<file path="config.mk">
export PLATFORM = ihp-sg13g2
export DESIGN_NAME = led_pattern_gen
export DESIGN_NICKNAME = d
export VERILOG_FILES = /design/src/rtl/led_pattern_gen.sv
export SDC_FILE = /design/constraint.sdc
export NUM_CORES = 1
export LEC_CHECK = 0
export BUFFER_PORTS_ARGS = -buffer_cell sg13g2_buf_2
export CAP_MARGIN = 40
export CELL_PAD_IN_SITES_DETAIL_PLACEMENT = 2
export CELL_PAD_IN_SITES_GLOBAL_PLACEMENT = 2
export CORE_UTILIZATION = 30
export DETAILED_ROUTE_END_ITERATION = 8
export GPL_TIMING_DRIVEN = 0
export PLACE_DENSITY_LB_ADDON = 0.1
export SYNTH_ARGS = -nofsm -noshare
export SYNTH_HDL_FRONTEND = slang
export SYNTH_SLANG_ARGS = --single-unit
</file>
<file path="constraint.sdc">
create_clock -name clk -period 1.6 [get_ports clk]
set_input_delay 0 -clock clk [delete_from_list [all_inputs] [get_ports clk]]
set_output_delay 0 -clock clk [all_outputs]
set_load 0.03 [all_outputs]
</file>
<file path="src/rtl/led_pattern_gen.sv">
// LED target-pattern generator for the reaction game: shows an LFSR-derived 3-bit
// pattern for a shrinking window, strobes check, accumulates hits into a score.
module led_pattern_gen #(
  parameter logic [7:0]  SEED         = 8'hA5,
  parameter int unsigned NUM_ROUNDS   = 10,
  parameter int unsigned DISPLAY_INIT = 50000000,
  parameter int unsigned DISPLAY_STEP = 5000000,
  parameter int unsigned DISPLAY_MIN  = 10000000,
  parameter int unsigned GAP_TICKS    = 25000000,
  parameter int unsigned TIMER_W      = 32
) (
  input  logic       clk,
  input  logic       rst,
  input  logic       start,
  input  logic       hit,
  output logic [2:0] led,
  output logic       led_valid,
  output logic       check,
  output logic [3:0] round_cnt,
  output logic [3:0] score,
  output logic       busy,
  output logic       game_over
);

  typedef enum logic [2:0] {
    S_IDLE,
    S_SHOW,
    S_CHECK,
    S_GAP,
    S_DONE
  } state_e;

  localparam logic [TIMER_W-1:0] INIT_T = TIMER_W'(DISPLAY_INIT);
  localparam logic [TIMER_W-1:0] STEP_T = TIMER_W'(DISPLAY_STEP);
  localparam logic [TIMER_W-1:0] MIN_T  = TIMER_W'(DISPLAY_MIN);
  localparam logic [TIMER_W-1:0] GAP_T  = TIMER_W'(GAP_TICKS);
  localparam logic [3:0]         LAST_R = 4'(NUM_ROUNDS);

  state_e              state_q, state_d;
  logic [7:0]          lfsr_q, lfsr_d;
  logic [TIMER_W-1:0]  window_q, window_d;
  logic [TIMER_W-1:0]  timer_q, timer_d;
  logic [2:0]          led_q, led_d;
  logic                led_valid_q, led_valid_d;
  logic                check_q, check_d;
  logic [3:0]          round_q, round_d;
  logic [3:0]          score_q, score_d;
  logic                busy_q, busy_d;
  logic                game_over_q, game_over_d;

  logic [7:0]          lfsr_next;
  logic [2:0]          pattern;
  logic [TIMER_W-1:0]  window_dec;
  logic [TIMER_W-1:0]  timer_dec;
  logic [3:0]          round_inc;
  logic [3:0]          score_inc;

  always_comb begin
    lfsr_next = {lfsr_q[6:0], lfsr_q[7] ^ lfsr_q[5] ^ lfsr_q[4] ^ lfsr_q[3]};
    pattern   = (lfsr_q[2:0] == 3'b000) ? 3'b001 : lfsr_q[2:0];
    // Subtract only when the result stays at or above the floor; avoids wrap.
    window_dec = ((window_q >= STEP_T) && ((window_q - STEP_T) >= MIN_T))
                 ? (window_q - STEP_T) : MIN_T;
    timer_dec  = (timer_q != '0) ? (timer_q - 1'b1) : '0;
    round_inc  = (round_q == 4'hF) ? round_q : (round_q + 4'd1);
    score_inc  = (score_q == 4'hF) ? score_q : (score_q + 4'd1);
  end

  always_comb begin
    state_d  = state_q;
    lfsr_d   = lfsr_q;
    window_d = window_q;
    timer_d  = timer_q;
    led_d    = led_q;
    round_d  = round_q;
    score_d  = score_q;

    unique case (state_q)
      S_IDLE, S_DONE: begin
        if (start) begin
          state_d  = S_SHOW;
          round_d  = '0;
          score_d  = '0;
          window_d = INIT_T;
          timer_d  = INIT_T;
          led_d    = pattern;
          lfsr_d   = lfsr_next;
        end
      end
      S_SHOW: begin
        timer_d = timer_dec;
        if (timer_q <= TIMER_W'(1)) begin
          state_d = S_CHECK;
        end
      end
      S_CHECK: begin
        round_d  = round_inc;
        window_d = window_dec;
        led_d    = '0;
        if (hit) begin
          score_d = score_inc;
        end
        if (round_inc == LAST_R) begin
          state_d = S_DONE;
        end else begin
          state_d = S_GAP;
          timer_d = GAP_T;
        end
      end
      S_GAP: begin
        timer_d = timer_dec;
        if (timer_q <= TIMER_W'(1)) begin
          state_d = S_SHOW;
          timer_d = window_q;
          led_d   = pattern;
          lfsr_d  = lfsr_next;
        end
      end
      default: begin
        state_d = S_IDLE;
        led_d   = '0;
      end
    endcase

    // Status outputs are decoded from the next state so they register in step with it.
    led_valid_d = (state_d == S_SHOW) || (state_d == S_CHECK);
    check_d     = (state_d == S_CHECK);
    busy_d      = (state_d == S_SHOW) || (state_d == S_CHECK) || (state_d == S_GAP);
    game_over_d = (state_d == S_DONE);
  end

  always_ff @(posedge clk or negedge rst) begin
    if (!rst) begin
      state_q     <= S_IDLE;
      lfsr_q      <= SEED;
      window_q    <= INIT_T;
      timer_q     <= '0;
      led_q       <= '0;
      led_valid_q <= 1'b0;
      check_q     <= 1'b0;
      round_q     <= '0;
      score_q     <= '0;
      busy_q      <= 1'b0;
      game_over_q <= 1'b0;
    end else begin
      state_q     <= state_d;
      lfsr_q      <= lfsr_d;
      window_q    <= window_d;
      timer_q     <= timer_d;
      led_q       <= led_d;
      led_valid_q <= led_valid_d;
      check_q     <= check_d;
      round_q     <= round_d;
      score_q     <= score_d;
      busy_q      <= busy_d;
      game_over_q <= game_over_d;
    end
  end

  assign led       = led_q;
  assign led_valid = led_valid_q;
  assign check     = check_q;
  assign round_cnt = round_q;
  assign score     = score_q;
  assign busy      = busy_q;
  assign game_over = game_over_q;

  a_check_single: assert property (@(posedge clk) disable iff (!rst) check_q |=> !check_q);
  a_led_live:     assert property (@(posedge clk) disable iff (!rst) led_valid_q |-> (led_q != 3'b000));

endmodule
</file>
==> summary.txt, run 1 <==
STA
  – Fin crit share: 106.9%
  – Setup TNS: -1762 ps
  – RSZ-0062 raised after global routing: true
  – Max Slew Vio Count: 0
  – Max-fanout violation count: 1
  – Fmax: 584.8 MHz
  – Final Hold Fails: 0
  – Min Tclk post-route: 1710 ps
  – Clk_skew: between 8 and 9 ps
  – Setup violations, final: 32
  – Worst-Margin Slew: 335.4 ps
  – Relative slew slack: 86.62%
  – Final WS setup: -110.1 ps

Critical path
  – Worst Path Required: 1780 ps
  – Largest stage delay on the critical path: 190 ps
  – Crit path DAT: 1890 ps
  – Crit-path max FO: 8
  – Reg2reg path depth: 12
  – CP top delay family: simple AND/OR/NAND/NOR gates
  – Critical path endpoint category: flop
  – Critical path type: reg2reg
  – Critical-path cell list: nor4_2 -> nand4_1 -> buf_4 -> nor4_2 -> buf_1 -> and4_1 -> buf_8 -> or2_2 -> buf_16 -> buf_16 -> nor2_2 -> a21oi_2
  – Stages on worst setup path: 12
  – Crit path launch type: flop
  – CP max stage cell: dfrbpq_2
  – Buffer and inverter count on the worst path: 5

Outcome
  – Status: complete, but fails checks
  – Failing checks: max-fanout violations, negative setup slack

Yosys
  – Syn_nets: 571
  – Register area share after synthesis: a little under half
  – Synth cell types: 38
  – Mapped Cells: 567
  – Synthesized area: ~0.0087 mm2
  – Top_reg_cell synth: dfrbpq_1
  – Syn_area_per_cell: 15.38 um2
  – Synthesized flop and latch total: a little over 80
  – Ys Warns: 1

Floorplan
  – Std-Cell Rows: 44
  – # IOs: 19
  – Die height: just over 200 um
  – Die area: 0.04223 mm2
  – Tapcells: 0
  – Core area: 0.02826 mm2
  – Die width: 205.5 um
  – Starting Density: 30.86%

Routing
  – Drt initial violations: ~270
  – DRC viols: 0
  – First drt pass iteration count: 4
  – Via count: 4789
  – WL final: 24980 um
  – DRT antenna net count: 0
  – Drt wl/cell: 34.59 um
  – Vias per cell: 6.633

Power
  – Cell leakage power: roughly 1100 nW
  – Clock power share: 45.9%
  – PD cells: between 400 and 500 mW/mm2
  – Seq pwr share: 53.1%
  – P_int: 4.141 mW
  – Worst vdd ir: 21.72 mV
  – Sw Share: 15.68%
  – Comb pwr share: 0.9%
  – P_sw: 0.7704 mW

Final layout
  – Antenna cells: 0
  – Most common cell after layout, fill and taps aside: buf_1
  – Area taken by multi-input logic gates: 0.004115 mm2
  – Most frequent cells in the layout: 90 x buf_1, 84 x o21ai_1, 74 x dfrbpq_1
  – Final cell count without fillers: 722
  – Share of cells above drive strength 1: 20.08%
  – Nets: 715
  – Final Cell Area: approximately 0.011 mm2
  – Area Overhead vs Synth: 27.26%
  – Seq. cell area: 0.004082 mm2
  – Fill cells: between 1500 and 2000

GRT
  – Largest net degree at the start of global routing: 17
  – First-pass GRT wire length: around 37000 um
  – Initial antenna violation count: 0
  – GRT overflow: 0
  – Vias in the first global route: roughly 5000
  – Total GRT Usage: 7.808%

CTS
  – H-tree levels: 4
  – Clock Latency Late Sink: 300 ps
  – Clk sinks: 83
  – Clk slew on worst S/H paths: 30 ps
  – Root Driver: buf_8
  – Inserted Clock Buffers: 17
  – CTS tree: done
  – Clock buffer depth: 2

Placed design
  – Hpwl dp: about 18000 um
  – Post-place setup slack: -621.1 ps
  – Dpl cells: 619
  – Final GP Congestion: between 0.4 and 0.5
  – Port buffer count: 18
  – DP Area: 0.009130 mm2

Job
  – Number of max-cap violations: 0

Worst hold path
  – Hold WC Path Type: in2async
## path summary, 6_finish.rpt
| check | start | to | slack, ps |
|---|---|---|---|
| worst min register to register | window_q[31] | window_q[31] | 290 |
| worst max-delay path | timer_q[8] | lfsr_q[5] | -110 |
| worst min-delay path | rst | window_q[8] | 120 |
| min in group clk | start | window_q[13] | 270 |
| worst max register to register | timer_q[8] | lfsr_q[5] | -110 |
| max in group asynchronous | rst | lfsr_q[0] | 700 |
## layout make-up
class	count	share of cell area (%)
multi-input cells	408	37.08
flip-flops and latches	83	36.79
repair buffers	131	12.87
clock buffers	17	6.753
plain buffers	34	4.088
inverters	36	1.782
clock inverters	13	0.6377
## flip-flops by register name, indices dropped and copies added, names as in the netlist
signal and count:
game_over 1, lfsr_q 8, timer_q 32, busy 1, led_valid 1, window_q 26, led 3, check 1
state_q 2, round_cnt 4, score 4
## cell families after synthesis
group	after synthesis	share of synthesized area, %
AND/OR/NAND/NOR	215	23.06
AO/OA/AOI/OAI	181	20.66
flip-flops	83	46.63
buffers and inverters	76	7.491
XOR/XNOR	8	1.332
multiplexers	4	0.8324
## metal layers
| metal | track usage (%) | vias to the layer above | routed length (um) |
|---|---|---|---|
| Metal5 | 0 | - | 0 |
| Metal3 | 12.45 | 71 | 10740 |
| Metal2 | 19.06 | 2354 | 13610 |
| Metal4 | 0.4640 | 0 | 629 |
| Metal1 | - | 2364 | - |
## Yosys cell counts (4+ instances only)
library cell	count	share of area (%)
and3_1	8	1.2
nand3b_1	6	0.87
buf_2	8	0.83
and2_1	14	1.5
and4_1	7	1.2
a22oi_1	18	2.2
nor4_2	6	1.5
nand2_1	43	3.6
nor2_1	50	4.2
nand4_1	6	0.75
nand2b_1	15	1.6
a221oi_1	11	1.8
a21oi_1	50	5.2
xnor2_1	6	1.0
a21o_1	17	2.5
buf_1	23	1.9
o21ai_1	84	8.7
dfrbpq_1	83	47
nor3_1	20	2.1
or2_1	4	0.42
buf_8	6	1.6
inv_1	35	2.2
nor2b_1	7	0.73
mux2_1	4	0.83
nand3_1	15	1.6
## through the flow
stage               util (%)  total power [mW]  hold WS (ps)
floorplan                  -             2.633         81.64
CTS                    37.01             4.946         116.2
global route           39.27             5.036         136.6
detailed placement     32.31             2.674         214.2
global placement       31.43             2.668         211.6
finish                 39.27             4.912         118.0
## power by group through the flow
stage / clock network (mW) / registers (mW) / logic [mW]
final: 2.26 / 2.61 / 0.0448
after floorplan: 0 / 2.63 / 0.000336
after CTS: 2.29 / 2.61 / 0.0466
after global routing: 2.38 / 2.61 / 0.0501
after detailed placement: 0 / 2.63 / 0.0434
after global placement: 0 / 2.64 / 0.0330
## timing repair
item / 4_1_cts / 5_1_grt
hold buffers: 2 / 0
endpoints found under the setup margin: 69 / 60
hold endpoints to repair: 6 / 0
pin swaps: 25 / 32
gates resized for setup: 51 / 50
setup buffers: 38 / 49
Power figures use the tool's default switching activity.
==> run 2, diff against run 1 <==
- ABC_AREA: not set -> 1
- CELL_PAD_IN_SITES_DETAIL_PLACEMENT: 2 -> not set
- CELL_PAD_IN_SITES_GLOBAL_PLACEMENT: 2 -> not set
- PLACE_DENSITY_LB_ADDON: 0.1 -> not set
==> run 2 against run 1 <==
The flow still finishes with violations (max-fanout violations, negative setup slack). Core utilization is 2.8 points higher. Design area up 7.1%. Synthesized cell count rose by 9.3%. Die area is essentially flat. Sequential cell count is the same. Critical path depth is 9 higher. Global-route usage is 1.3 points lower. Area after synthesis increased by 0.10%. Power grew 46%. Setup slack worse by 130 ps. Clock skew about the same. Sequential power increased by 38%. Critical endpoint is now window_q[14]. Largest cell class is now flip-flops and latches.
==> summary.txt, run 2 <==
Outcome
  – Status: complete, but fails checks
  – Failing checks: max-fanout violations, negative setup slack

GRT
  – Largest net degree at the start of global routing: 17 (unchanged)
  – GRT overflow: 0 (unchanged)
  – Initial antenna violation count: 0 (unchanged)
  – Vias in the first global route: 4977 (-0.54%)
  – First-pass GRT wire length: 31910 um (-13%)
  – Total GRT Usage: 6.539% (-1.3 points)

Final layout
  – Largest registers: timer_q (32), window_q (26), lfsr_q (8)
  – Final Cell Area: 0.01189 mm2 (+7.1%)
  – Antenna cells: 0 (unchanged)
  – Area Overhead vs Synth: 36.21%
  – Post-layout util: 42.07% (+2.8 points)
  – Max reg flops: 32 (unchanged)
  – Final cell count without fillers: 826 (+14%)
  – Most common cell after layout, fill and taps aside: buf_1
  – Share of cells above drive strength 1: 21.91% (+1.8 points)
  – Nets: 819 (+15%)
  – Most frequent cells in the layout: 140 x buf_1, 104 x nand2_1, 92 x inv_1
  – Register with the most flip-flops: timer_q

Routing
  – First drt pass iteration count: 4 (unchanged)
  – WL final: 20270 um (-19%)
  – DRC viols: 0 (unchanged)
  – DRT antenna net count: 0 (unchanged)
  – Via count: 5012 (+4.7%)
  – Vias per cell: 6.068 (-8.5%)
  – Drt initial violations: 274 (+0.37%)
  – Drt wl/cell: 24.54 um (-29%)

STA
  – Max-fanout violation count: 1 (unchanged)
  – Max Slew Vio Count: 0 (unchanged)
  – Final Hold Fails: 0 (unchanged)
  – Setup TNS: -8448 ps (-6686 ps)
  – Relative slew slack: 84.10% (-2.5 points)
  – Setup violations, final: 58 (+81%)
  – Fmax: 544.7 MHz (-6.9%)
  – Worst-Margin Slew: 398.6 ps (+63.24 ps)
  – Min Tclk post-route: 1836 ps (+125.8 ps)
  – Clk_skew: 8.660 ps (-0.02204 ps)
  – RSZ-0062 raised after global routing: true
  – Fin crit share: 114.7% (+7.9 points)
  – Final WS setup: -235.9 ps (-125.8 ps)

Critical path
  – Critical path endpoint category: flop
  – Crit path launch type: flop
  – Largest stage delay on the critical path: 190 ps (about the same)
  – CP top delay family: simple AND/OR/NAND/NOR gates
  – Crit path top cell by count: nand2_1
  – Crit path DAT: 2020 ps (+130 ps)
  – Buffer and inverter count on the worst path: 5 (unchanged)
  – CP max stage cell: dfrbpq_2
  – Crit-path max FO: 4 (-4)
  – Worst Path Required: 1780 ps (about the same)
  – Critical path type: reg2reg
  – Critical-path cell list: buf_8 -> nand3_1 -> nand2_2 -> nand2_2 -> nand3_1 -> nand2_2 -> buf_1 -> buf_1 -> nand2_1 -> nand2_1 -> nand2_1 -> nand3_1 -> nand2_1 -> nand2_2 -> a21oi_2 -> nand2_2 -> buf_1 -> buf_8 -> nand3_1 -> nand2_1 -> nand2_1

CTS
  – Clk slew on worst S/H paths: 30 ps (about the same)
  – Clock buffer depth: 2 (unchanged)
  – CTS tree: done
  – H-tree levels: 4 (unchanged)
  – Root Driver: buf_8
  – Clock Latency Late Sink: 300 ps (about the same)
  – Clk sinks: 83 (unchanged)
  – Inserted Clock Buffers: 17 (unchanged)

Power
  – Worst vdd ir: 12.27 mV (-44%)
  – PD cells: 603.6 mW/mm2 (+36%)
  – Cell leakage power: 1118 nW (-1.4%)

Yosys
  – Syn_nets: 624 (+9.3%)
  – Multiplexer share of the synthesized area: 0% (-0.83 points)
  – Ys Warns: 1 (unchanged)
  – Mapped Cells: 620 (+9.3%)
  – Post-synthesis xor/xnor area fraction: 3.991% (+2.7 points)
  – Top_reg_cell synth: dfrbpq_1
  – Post-synth top area share: 46.59% (-0.047 points)
  – Register area share after synthesis: 46.59% (-0.047 points)
  – Synthesized flop and latch total: 83 (unchanged)
  – Synth area leaders: dfrbpq_1 47%, nand2_1 10%, inv_1 5.4%
  – Syn_area_per_cell: 14.08 um2 (-8.5%)
  – Top cells by count, synth: 122 x nand2_1, 86 x inv_1, 83 x dfrbpq_1, 50 x nor2_1, 47 x o21ai_1
  – Simple-Gate Fraction of Synth Area: 26.44% (+3.4 points)
  – Synth cell types: 30 (-21%)
  – Post-synthesis compound-gate area fraction: 13.50% (-7.2 points)
  – Synthesized area: 0.008729 mm2 (+0.10%)
  – Main combinational cell family by area after synthesis: simple AND/OR/NAND/NOR gates
  – Yosys top cell by area: dfrbpq_1
  – Count leader, synth: nand2_1

Floorplan
  – Tapcells: 0 (unchanged)
  – Std-Cell Rows: 44 (unchanged)
  – Core area: 0.02826 mm2 (unchanged)
  – # IOs: 19 (unchanged)
  – Die area: 0.04226 mm2 (about the same)
  – Starting Density: 30.89% (+0.032 points)
  – Die width: 205.6 um (about the same)
  – Die height: 205.6 um (about the same)

Job
  – Number of max-cap violations: 0 (unchanged)

Placed design
  – DP Area: 0.009128 mm2 (about the same)
  – Dpl cells: 670 (+8.2%)
  – Final GP Congestion: 0.4415 (-2.8%)
  – Hpwl dp: 12910 um (-29%)
  – Post-place setup slack: -713.7 ps (-92.52 ps)
  – Port buffer count: 18 (unchanged)

Worst hold path
  – Hold WC Path Type: in2async
run 2: worst paths after layout:
kind	start	endpoint	slack, ps	cells after the start
setup / recovery	window_q[8]	window_q[14]	-240	21
hold / removal	rst	timer_q[2]	250	3
setup reg to reg	window_q[8]	window_q[14]	-240	21
min in group clk	lfsr_q[6]	lfsr_q[7]	280	1
max in group asynchronous	rst	score[0]	560	6
hold reg to reg	lfsr_q[6]	lfsr_q[7]	280	1
run 2: metal layers:
metal   GRT usage [%]  routed length, um  vias up
Metal1              -                  -     2505
Metal2          16.37              10440     2292
Metal3          10.24               8571      212
Metal4         0.1998               1253        3
Metal5              0                  9        -
run 2: area by class of cell:
cell class	count	area, um2
fillers	1691	16370
flip-flops and latches	83	4090
multi-input cells	420	4057
repair buffers	178	1963
clock buffers	17	749.3
inverters	92	542.5
plain buffers	23	417.3
clock inverters	13	70.76
run 2: cell families after synthesis:
logic type,after synthesis
compound gates,119
xor+xnor,24
buf+inv,117
flops,83
simple gates,277
run 2: where the power goes:
group          switching (mW)  internal [mW]
combinational           0.686          0.639
sequential              0.250           3.36
clock                   0.720           1.52
run 2: tightest hold or removal path, delay by kind of cell:
family	cells	cell delay [ps]
buf+inv	3	400
run 2: through the flow:
step | hold WS, ps | power (mW)
after floorplan | 97.01 | 4.246
after global placement | 225.1 | 4.482
after detailed placement | 227.1 | 4.526
after CTS | 270.8 | 7.067
after global routing | 274.9 | 7.462
final | 250.9 | 7.177
run 2: timing repair:
action,4_1_cts,5_1_grt
setup buffers,119,28
hold buffers,2,0
endpoints found under the setup margin,69,72
endpoints found under the hold margin,5,0
gates resized for setup,113,29
pin swaps,45,35
gates cloned,0,0
==> run 3, diff against run 2 <==
- CORE_UTILIZATION: 30 -> 25
- MAX_ROUTING_LAYER: not set -> Metal4
==> run 3 against run 2 <==
The flow still finishes with violations (max-fanout violations, negative setup slack). Combinational power about the same. Final cell count up 0.85%. Sequential cell count unchanged. Die area up 16%. Worst hold slack worse by 150 ps. Critical path depth fell by 3. Global-route usage rose by 0.76 points. Clock power about the same. Sequential power hardly changed. Highest routed layer is now Metal4.
==> summary.txt, run 3 (same netlist as run 2, synthesis figures left out) <==
Critical path
  – Crit path DAT: 2050 ps (+30 ps)
  – Worst R2R Start: timer_q[0]
  – Critical path endpoint category: flop
  – Worst Path Required: 1770 ps (about the same)
  – Critical-path cell list: nor2_2 -> nand2_1 -> nor2_2 -> nand2_2 -> inv_2 -> nand2_2 -> inv_2 -> nand2_2 -> buf_1 -> buf_2 -> buf_1 -> buf_2 -> nor2_2 -> buf_2 -> nand3_1 -> xnor2_1 -> a221oi_1 -> a21oi_2
  – Flop-to-flop setup slack: -290 ps (-50 ps)
  – Largest stage delay on the critical path: 200 ps (about the same)
  – Reg2reg end: timer_q[22]
  – Crit path launch type: flop
  – Critical path type: reg2reg
  – Reg2reg path depth: 18 (-14%)
  – Crit-path max FO: 5 (+1)
  – CP max stage cell: dfrbpq_2

Power
  – Sw Share: 22.92% (-0.15 points)
  – Comb pwr share: 18.1% (-0.4 points)
  – Power Total: 7.137 mW (-0.55%)
  – Cell leakage power: 1503 nW (+34%)
  – Clock power share: 31.4% (+0.2 points)
  – PD cells: 586.7 mW/mm2 (-2.8%)
  – Seq pwr share: 50.6% (+0.3 points)
  – P_sw: 1.636 mW (-1.2%)
  – P_int: 5.500 mW (-0.36%)
  – Worst vdd ir: 12.52 mV (+2.1%)

STA
  – RSZ-0062 raised after global routing: true
  – Max Slew Vio Count: 0 (unchanged)
  – Fmax: 529.8 MHz (-2.7%)
  – Relative slew slack: 84.83% (+0.73 points)
  – Fin crit share: 118.0% (+3.2 points)
  – Final Hold Fails: 0 (unchanged)
  – Clk_skew: 7.025 ps (-1.634 ps)
  – Setup violations, final: 68 (+17%)
  – Min Tclk post-route: 1888 ps (+51.64 ps)
  – Final WS setup: -287.5 ps (-51.64 ps)
  – Max-fanout violation count: 1 (unchanged)
  – Worst-Margin Slew: 380.4 ps (-18.20 ps)
  – Final hold slack: 103.8 ps (-147.1 ps)

CTS
  – Root Driver: buf_8
  – CTS tree: done
  – Inserted Clock Buffers: 17 (unchanged)
  – Clk slew on worst S/H paths: 30 ps (about the same)
  – Clock Latency Late Sink: 300 ps (about the same)
  – Clock buffer depth: 2 (unchanged)
  – Clk sinks: 83 (unchanged)
  – H-tree levels: 4 (unchanged)

Final layout
  – Antenna cells: 0 (unchanged)
  – Register with the most flip-flops: timer_q
  – Share of cells above drive strength 1: 25.09% (+3.2 points)
  – Nets: 826 (+0.85%)
  – Seq. cell area: 0.004081 mm2 (-0.22%)
  – Area taken by multi-input logic gates: 0.004108 mm2 (+1.3%)
  – Largest registers: timer_q (32), window_q (26), lfsr_q (8)
  – Fill cells: 2130 (+26%)
  – Post-layout util: 35.27% (-6.8 points)
  – Area Overhead vs Synth: 39.37%
  – Most frequent cells in the layout: 128 x buf_1, 103 x nand2_1, 91 x inv_1
  – Max reg flops: 32 (unchanged)
  – Most common cell after layout, fill and taps aside: buf_1

Floorplan
  – Tapcells: 0 (unchanged)
  – Std-Cell Rows: 49 (+11%)
  – Starting Density: 25.31% (-5.6 points)
  – Die height: 221.9 um (+7.9%)
  – Core area: 0.03450 mm2 (+22%)
  – # IOs: 19 (unchanged)
  – Die area: 0.04922 mm2 (+16%)
  – Die width: 221.9 um (+7.9%)

Routing
  – Drt initial violations: 328 (+20%)
  – Vias per cell: 5.976 (-1.5%)
  – Highest Signal Layer: Metal4
  – DRC viols: 0 (unchanged)
  – First drt pass iteration count: 5 (+1)
  – WL final: 20140 um (-0.67%)
  – Via count: 4978 (-0.68%)
  – Drt wl/cell: 24.17 um (-1.5%)
  – Wl on Metal2: 10570 um (+1.3%)
  – DRT antenna net count: 0 (unchanged)
  – Metal4 wire length: 1288 um (+2.8%)
  – Wire length on Metal3: 8276 um (-3.4%)

Worst hold path
  – Hold WC Path Type: in2async

Placed design
  – Hpwl dp: 12720 um (-1.5%)
  – Final GP Congestion: 0.5386 (+22%)
  – Port buffer count: 18 (unchanged)

GRT
  – Initial antenna violation count: 0 (unchanged)
  – Largest net degree at the start of global routing: 17 (unchanged)
  – GRT overflow: 0 (unchanged)
  – Total GRT Usage: 7.296% (+0.76 points)
  – First-pass GRT wire length: 30320 um (-5.0%)
  – Vias in the first global route: 4782 (-3.9%)

Job
  – Number of max-cap violations: 0 (unchanged)

Outcome
  – Failing checks: max-fanout violations, negative setup slack
  – Status: complete, but fails checks
[run 3: per-stage QoR]
stage / setup WS [ps] / instance area (um2) / setup TNS [ps] / std cells
floorplan: -96.39 / 8733 / -1371 / 620
global placement: -331.3 / 8896 / -15250 / 638
detailed placement: -717.1 / 9128 / -31900 / 670
CTS: -168.4 / 11600 / -6957 / 817
global route: -448.5 / 12170 / -20360 / 833
finish: -287.5 / 12170 / -11680 / 833
[run 3: repair_timing]
action | in CTS | in global routing
setup endpoints to repair | 70 | 71
hold buffers | 2 | 0
endpoints found under the hold margin | 5 | 0
resized for setup | 113 | 77
setup buffers | 125 | 34
pin swaps | 38 | 41
[run 3: how the worst max path moves through the flow]
stage,from,to,slack (ps)
final,timer_q[0],timer_q[22],-290
after global routing,timer_q[3],timer_q[22],-450
after CTS,timer_q[9],timer_q[23],-170
after detailed placement,timer_q[2],timer_q[27],-720
after global placement,window_q[6],window_q[21],-330
after floorplan,window_q[6],window_q[22],-100
[run 3: power by group through the flow]
| stage | logic [mW] | clock network, mW | registers, mW |
|---|---|---|---|
| 6_report | 1.29 | 2.24 | 3.61 |
| 2_1_floorplan | 0.669 | 0 | 3.58 |
| 5_1_grt | 1.40 | 2.34 | 3.65 |
| 4_1_cts | 1.14 | 2.26 | 3.59 |
| 3_3_place_gp | 0.892 | 0 | 3.59 |
| 3_5_place_dp | 0.943 | 0 | 3.59 |
[run 3: critical path: cells and delay by family (launching register included)]
kind / cells / cell delay [ps]
xor+xnor: 1 / 130
compound gates: 2 / 240
simple gates: 8 / 630
flops: 1 / 200
buf+inv: 7 / 550
[run 3: layout make-up]
type	count	share of cell area, %
clock inverters	13	0.5817
inverters	92	4.504
flip-flops and latches	83	33.54
multi-input cells	420	33.77
clock buffers	17	6.160
plain buffers	24	3.445
repair buffers	184	18.00
[run 3: per-layer routing]
layer   vias to the layer above  GRT usage (%)
Metal1                     2508              -
Metal2                     2246          13.71
Metal3                      224          7.882
Metal4                        0         0.1429
Metal5                        -              -
